<file path="config.mk">
export PLATFORM = asap7
export DESIGN_NAME = ifetch_port
export DESIGN_NICKNAME = d
export VERILOG_FILES = /design/src/rtl/ifetch_pkg.sv /design/src/rtl/ifetch_buf.sv /design/src/rtl/ifetch_port.sv
export SDC_FILE = /design/constraint.sdc
export NUM_CORES = 1
export LEC_CHECK = 0
export BUFFER_PORTS_ARGS = -buffer_cell BUFx2_ASAP7_75t_R
export CORE_MARGIN = 3
export CORE_UTILIZATION = 64
export CORNER = BC
export CTS_CLUSTER_SIZE = 20
export DETAILED_ROUTE_END_ITERATION = 16
export PLACE_DENSITY = 0.89
export SLEW_MARGIN = 20
export SYNTH_ARGS = -nofsm -noshare
export SYNTH_HDL_FRONTEND = slang
export SYNTH_HIERARCHICAL = 1
export SYNTH_MINIMUM_KEEP_SIZE = 0
export SYNTH_SLANG_ARGS = --single-unit
export TNS_END_PERCENT = 30
</file>
<file path="constraint.sdc">
# times in ps, capacitances in fF
create_clock -name clk -period 1000 [get_ports clk]
set_input_delay 0 -clock clk [delete_from_list [all_inputs] [get_ports clk]]
set_output_delay 0 -clock clk [all_outputs]
set_load 10 [all_outputs]
</file>
<file path="src/rtl/ifetch_pkg.sv">
// ifetch_pkg -- shared definitions for the instruction-fetch front end.
//   NOP_INSN  : word presented on a miss or a misaligned fetch.
//   state_e   : request FSM states (IDLE, REQ, WAIT).
//   entry_t   : one prefetch-buffer entry {valid, word address, data}.
//   next_word : sequential successor of a word address (wraps at 2^30 words).
package ifetch_pkg;

  localparam logic [31:0] NOP_INSN = 32'h0000_0013;

  typedef enum logic [1:0] {
    IDLE = 2'd0,
    REQ  = 2'd1,
    WAIT = 2'd2
  } state_e;

  typedef struct packed {
    logic        valid;
    logic [29:0] addr;
    logic [31:0] data;
  } entry_t;

  // Word address of pc+4; the 30-bit add wraps 0xFFFF_FFFC to 0x0.
  function automatic logic [29:0] next_word(input logic [29:0] word);
    return word + 30'd1;
  endfunction

endpackage

</file>
<file path="src/rtl/ifetch_buf.sv">
// ifetch_buf -- two-entry fetch buffer with parallel lookup.
//   clk, rst_n     : clock, asynchronous active-low reset (clears all entries)
//   pc_word        : pc[31:2] of the current fetch
//   wr_en          : write a returned word this cycle
//   wr_addr        : word address of the returned word
//   wr_data        : returned word
//   hit            : pc_word is held in a valid entry
//   hit_data       : data of the hitting entry (NOP_INSN when no hit)
//   next_present   : pc_word+1 is held in a valid entry
module ifetch_buf
  import ifetch_pkg::*;
(
  input  logic        clk,
  input  logic        rst_n,
  input  logic [29:0] pc_word,
  input  logic        wr_en,
  input  logic [29:0] wr_addr,
  input  logic [31:0] wr_data,
  output logic        hit,
  output logic [31:0] hit_data,
  output logic        next_present
);

  entry_t      entry_q [2];
  entry_t      entry_d [2];
  logic [1:0]  hit_vec_s;
  logic [1:0]  next_vec_s;
  logic [29:0] next_word_s;
  logic        victim_s;

  // Lookup of pc and pc+4 against both entries.
  always_comb begin
    hit_vec_s   = 2'b00;
    next_vec_s  = 2'b00;
    next_word_s = next_word(pc_word);
    for (int i = 0; i < 2; i++) begin
      hit_vec_s[i]  = entry_q[i].valid && (entry_q[i].addr == pc_word);
      next_vec_s[i] = entry_q[i].valid && (entry_q[i].addr == next_word_s);
    end
  end

  // Hit data mux; no-hit presents the NOP word.
  always_comb begin
    hit          = |hit_vec_s;
    next_present = |next_vec_s;
    if (hit_vec_s[0]) begin
      hit_data = entry_q[0].data;
    end else if (hit_vec_s[1]) begin
      hit_data = entry_q[1].data;
    end else begin
      hit_data = NOP_INSN;
    end
  end

  // Victim is the entry not serving the current pc, so a write never
  // disturbs the word being read this cycle; with no hit, E0 is used.
  always_comb begin
    victim_s   = hit_vec_s[0] ? 1'b1 : 1'b0;
    entry_d[0] = entry_q[0];
    entry_d[1] = entry_q[1];
    if (wr_en) begin
      entry_d[victim_s] = '{valid: 1'b1, addr: wr_addr, data: wr_data};
    end else begin
      entry_d[victim_s] = entry_q[victim_s];
    end
  end

  // Entry storage; only reset invalidates.
  always_ff @(posedge clk or negedge rst_n) begin
    if (!rst_n) begin
      entry_q[0] <= '0;
      entry_q[1] <= '0;
    end else begin
      entry_q[0] <= entry_d[0];
      entry_q[1] <= entry_d[1];
    end
  end

endmodule

</file>
<file path="src/rtl/ifetch_port.sv">
// ifetch_port -- instruction-fetch front end with a two-entry prefetch buffer.
//   clk, rst_n      : clock, asynchronous active-low reset
//   pc              : fetch address from decode, held while fetch_stall=1
//   instruction     : word for pc (NOP_INSN on miss or fault), combinational
//   fetch_stall     : aligned pc not yet buffered, combinational
//   fetch_fault     : pc[1:0] != 0, combinational
//   mem_req_valid   : registered request valid (one outstanding request)
//   mem_req_addr    : registered word-aligned request address
//   mem_req_ready   : memory accepts on valid & ready
//   mem_resp_valid  : response strobe, honoured only while waiting
//   mem_resp_data   : response word
module ifetch_port
  import ifetch_pkg::*;
(
  input  logic        clk,
  input  logic        rst_n,
  input  logic [31:0] pc,
  output logic [31:0] instruction,
  output logic        fetch_stall,
  output logic        fetch_fault,
  output logic        mem_req_valid,
  output logic [31:0] mem_req_addr,
  input  logic        mem_req_ready,
  input  logic        mem_resp_valid,
  input  logic [31:0] mem_resp_data
);

  state_e      state_q, state_d;
  logic        req_valid_q, req_valid_d;
  logic [31:0] req_addr_q, req_addr_d;

  logic        fault_s;
  logic        hit_s;
  logic        next_present_s;
  logic [31:0] hit_data_s;
  logic        buf_wr_en_s;

  ifetch_buf u_buf (
    .clk          (clk),
    .rst_n        (rst_n),
    .pc_word      (pc[31:2]),
    .wr_en        (buf_wr_en_s),
    .wr_addr      (req_addr_q[31:2]),
    .wr_data      (mem_resp_data),
    .hit          (hit_s),
    .hit_data     (hit_data_s),
    .next_present (next_present_s)
  );

  // Decode-facing outputs; a misaligned pc never stalls and yields NOP.
  always_comb begin
    fault_s     = (pc[1:0] != 2'b00);
    fetch_fault = fault_s;
    fetch_stall = !fault_s && !hit_s;
    if (!fault_s && hit_s) begin
      instruction = hit_data_s;
    end else begin
      instruction = NOP_INSN;
    end
  end

  // Request FSM: demand miss has priority over sequential prefetch; an
  // accepted request always runs to its response even if pc redirects.
  always_comb begin
    state_d     = state_q;
    req_valid_d = req_valid_q;
    req_addr_d  = req_addr_q;
    buf_wr_en_s = 1'b0;
    case (state_q)
      IDLE: begin
        if (!fault_s && !hit_s) begin
          req_addr_d  = {pc[31:2], 2'b00};
          req_valid_d = 1'b1;
          state_d     = REQ;
        end else if (!fault_s && hit_s && !next_present_s) begin
          req_addr_d  = {next_word(pc[31:2]), 2'b00};
          req_valid_d = 1'b1;
          state_d     = REQ;
        end else begin
          state_d = IDLE;
        end
      end
      REQ: begin
        if (mem_req_ready) begin
          req_valid_d = 1'b0;
          state_d     = WAIT;
        end else begin
          state_d = REQ;
        end
      end
      WAIT: begin
        if (mem_resp_valid) begin
          buf_wr_en_s = 1'b1;
          state_d     = IDLE;
        end else begin
          state_d = WAIT;
        end
      end
      default: begin
        req_valid_d = 1'b0;
        state_d     = IDLE;
      end
    endcase
  end

  // FSM state and bus registers.
  always_ff @(posedge clk or negedge rst_n) begin
    if (!rst_n) begin
      state_q     <= IDLE;
      req_valid_q <= 1'b0;
      req_addr_q  <= 32'h0000_0000;
    end else begin
      state_q     <= state_d;
      req_valid_q <= req_valid_d;
      req_addr_q  <= req_addr_d;
    end
  end

  assign mem_req_valid = req_valid_q;
  assign mem_req_addr  = req_addr_q;

endmodule

</file>
==> metrics.txt <==
status completed; min cycle time layout 642 ps; starting density of the core 65.8%; CTS tree built; Die ar. ~460 um^2; synth warn 33; FF-to-FF Start u_buf/entry_q[32]; Reg area 60.3 um^2; Synth Cell Area ~150 um^2; P_leak approximately 120 nW; routed via count 13500; multi-input logic area about 83 um^2; slew of the pin with the lowest slew margin 215 ps; Critical-path top delay cell NAND2x1; R2R depth 13; clock buffer count from CTS 17; Pre-Repair DR Iteration Count 4; fraction of layout cells with a size suffix above 1 45.5%; XOR/XNOR Fraction of Synth Area 12.5%; Worst Path Class, Setup reg2reg; RSZ-0062 raised after global routing no; Total GRT Usage between 10% and 20%; Max Slew Vio Count 0; # fillers 812; # diodes 0; Gate Count Post-Synth 1067; placed inst area 166 um^2; Starting DRT DRC Count 492; leading cell type in the layout, fill and taps excluded BUFx2; Max Clock Skew 6.71 ps; Largest stage delay, worst path around 130 ps; Syn Area/Cell 0.143 um^2; Remaining Overflow, GRT 0; CTS Sinks between 150 and 200; largest net degree at the start of global routing roughly 130; main combinational cell family by area after synthesis simple AND/OR/NAND/NOR gates; Final Hold Viols 0; register bit total from synthesis 159; asr flop ratio synth 100%; Max-cap violations 0; most frequent cells in the layout 426 x BUFx2, 159 x DFFASRHQNx1, 159 x TIEHIx1; Max Root-Sink Buffers 2; Distinct cells, synth 42; post-route cell area slightly below 200 um^2; final setup TNS 0 ps; area delta synth->final 28.0%; CP Launch Type flop; first-pass GRT wire length 6650 um; peak supply drop 1900 uV; CP Max Fanout 33; detailed-route DRC error count 0; I/O Pins about 140; WL per Instance approximately 2.6 um; Reg clk slew, reported paths 14 ps; core area 233 um^2; R2R Setup Slk 358 ps; die extent in x approximately 21 um; simple-gate area share of the yosys netlist 25.2%; Detail Route Antenna Nets 0; arrival time worst endpoint about 700 ps; Setup Fix Bufs, Post-CTS 0; post-synthesis sequential area ratio 39.4%; DRT Wirelength 4570 um; FMAX 1.56 GHz; CP Capture Type flop; Power Density approximately 5400 mW/mm^2; final cycle utilization of the critical path 64.2%; PortBufs 132; endpoints failing setup 0; latest clock arrival within the worst-skew pair 67 ps; Max-Slew Margin vs Limit between 30% and 40%; Hold Crit Class in2reg; Core Rows 56; Adder-Cell Fraction of Synth Area 0.0857%; Worst EP required 1049 ps; Most used DFF post-synth DFFASRHQNx1; Setup crit start u_buf/entry_q[32]; DIE HEIGHT 21.5 um; H-tree depth 4; critical path endpoint mem_req_addr[18]; CP cell instances XNOR2x2, OR4x1, OR5x1, OR5x1, OR3x1, NAND2x1, OR3x1, AND4x1, AND4x2, XOR2x1, BUFx2, OA21x2, BUFx2; GP Congestion around 0.64; Root Driver BUFx4; vias in the first global route 11800; reg2reg end mem_req_addr[18]; fin nets 1671; post-detail-place hpwl approximately 2600 um; vias per std cell 7.84; post-synthesis compound-gate area fraction 16.4%
-- flip-flops by register name, summed over array words and instances, names as in the netlist --
signal	flops
mem_req_addr	30
u_buf/entry_q	126
mem_req_valid	1
state_q	2
-- layout make-up --
class                   instances  share of cell area, %
clock inverters                14                   1.64
clock buffers                  18                   1.84
tie cells                     161                   3.59
flip-flops and latches        159                   30.8
inverters                      59                   1.32
multi-input cells             770                   42.4
repair buffers                435                   16.8
well taps                     112                   1.67
-- what timing repair did --
item / in CTS / in global routing
setup endpoints to repair: 0 / 0
hold endpoints to repair: 176 / 9
hold buffers: 287 / 9
-- metrics by stage --
| stage | power (mW) | utilization (%) | worst slack (ps) | hold WS, ps | cells |
|---|---|---|---|---|---|
| floorplan | 0.696 | - | 615 | -16.9 | 1225 |
| global placement | 0.757 | 71.4 | 404 | 16.1 | 1396 |
| detailed placement | 0.762 | 71.4 | 400 | 16.3 | 1396 |
| CTS | 1.04 | 83.4 | 377 | -18.5 | 1715 |
| global route | 1.08 | 84.2 | 345 | -0.174 | 1728 |
| finish | 1.06 | 84.2 | 358 | 2.17 | 1728 |
-- routing by layer --
metal	wire [um]	track usage, %	vias to the layer above
M7	1	0	-
M6	0	0	2
M5	200	3.12	2
M4	715	3.79	173
M3	2360	24.4	1648
M2	1290	23.3	7142
M1	-	-	4572
-- where the power goes --
| part | internal [mW] | switching (mW) |
|---|---|---|
| clock network | 0.114 | 0.117 |
| registers | 0.319 | 0.0602 |
| logic | 0.224 | 0.223 |
-- cell usage after synthesis, types with 3 or more instances --
cell type    instances  area share, %
AND3x1              63            3.6
DFFASRHQNx1        159             39
OR2x2               22            1.3
XOR2x2              50            5.2
OAI21x1             39            3.0
AO21x1              74            4.2
OA211x2             10           0.76
AND4x1              45            3.0
XNOR2x2             56            5.9
NAND2x1             87            5.0
AND5x2               3           0.57
OR4x1                7           0.47
AO22x1               3           0.26
OR5x1                4           0.30
BUFx6f              13            1.2
AND2x2              15           0.86
AND4x2              11           0.84
OAI22x1              5           0.48
NOR2x1              71            4.1
BUFx2               34            1.6
AND5x1              21            1.6
XOR2x1              10            1.1
INVx1               59            1.7
BUFx3               27            1.5
OA21x2              95            6.3
OR3x1               51            2.9
AOI21x1             12           0.91
NAND3x1              4           0.42
-- critical path, delay by kind of cell (launching register included) --
kind,cells,cell delay (ps)
buf+inv,2,28
xor+xnor,2,47
compound gates,1,14
flops,1,54
simple gates,8,461
-- logic make-up (layout without fill, tap and decap cells) --
| group | after synthesis | after routing |
|---|---|---|
| buf+inv | 135 | 526 |
| compound gates | 243 | 243 |
| other cells | 3 | 161 |
| fa+ha+maj | 1 | 1 |
| simple gates | 408 | 408 |
| xor+xnor | 118 | 118 |
| flops | 159 | 159 |
-- worst min path at each step --
stage,startpoint,to,slack [ps],cells past startpoint
after detailed placement,mem_resp_data[31],u_buf/entry_q[94],16,2
final,mem_resp_data[18],u_buf/entry_q[18],2,6
after global placement,mem_resp_data[8],u_buf/entry_q[71],16,2
after floorplan,rst_n,mem_req_addr[10],-17,0
after global routing,mem_resp_valid,state_q[1],-0.2,7
after CTS,pc[13],mem_req_addr[13],-19,3
Note: power is estimated with default switching activity, not from simulation.
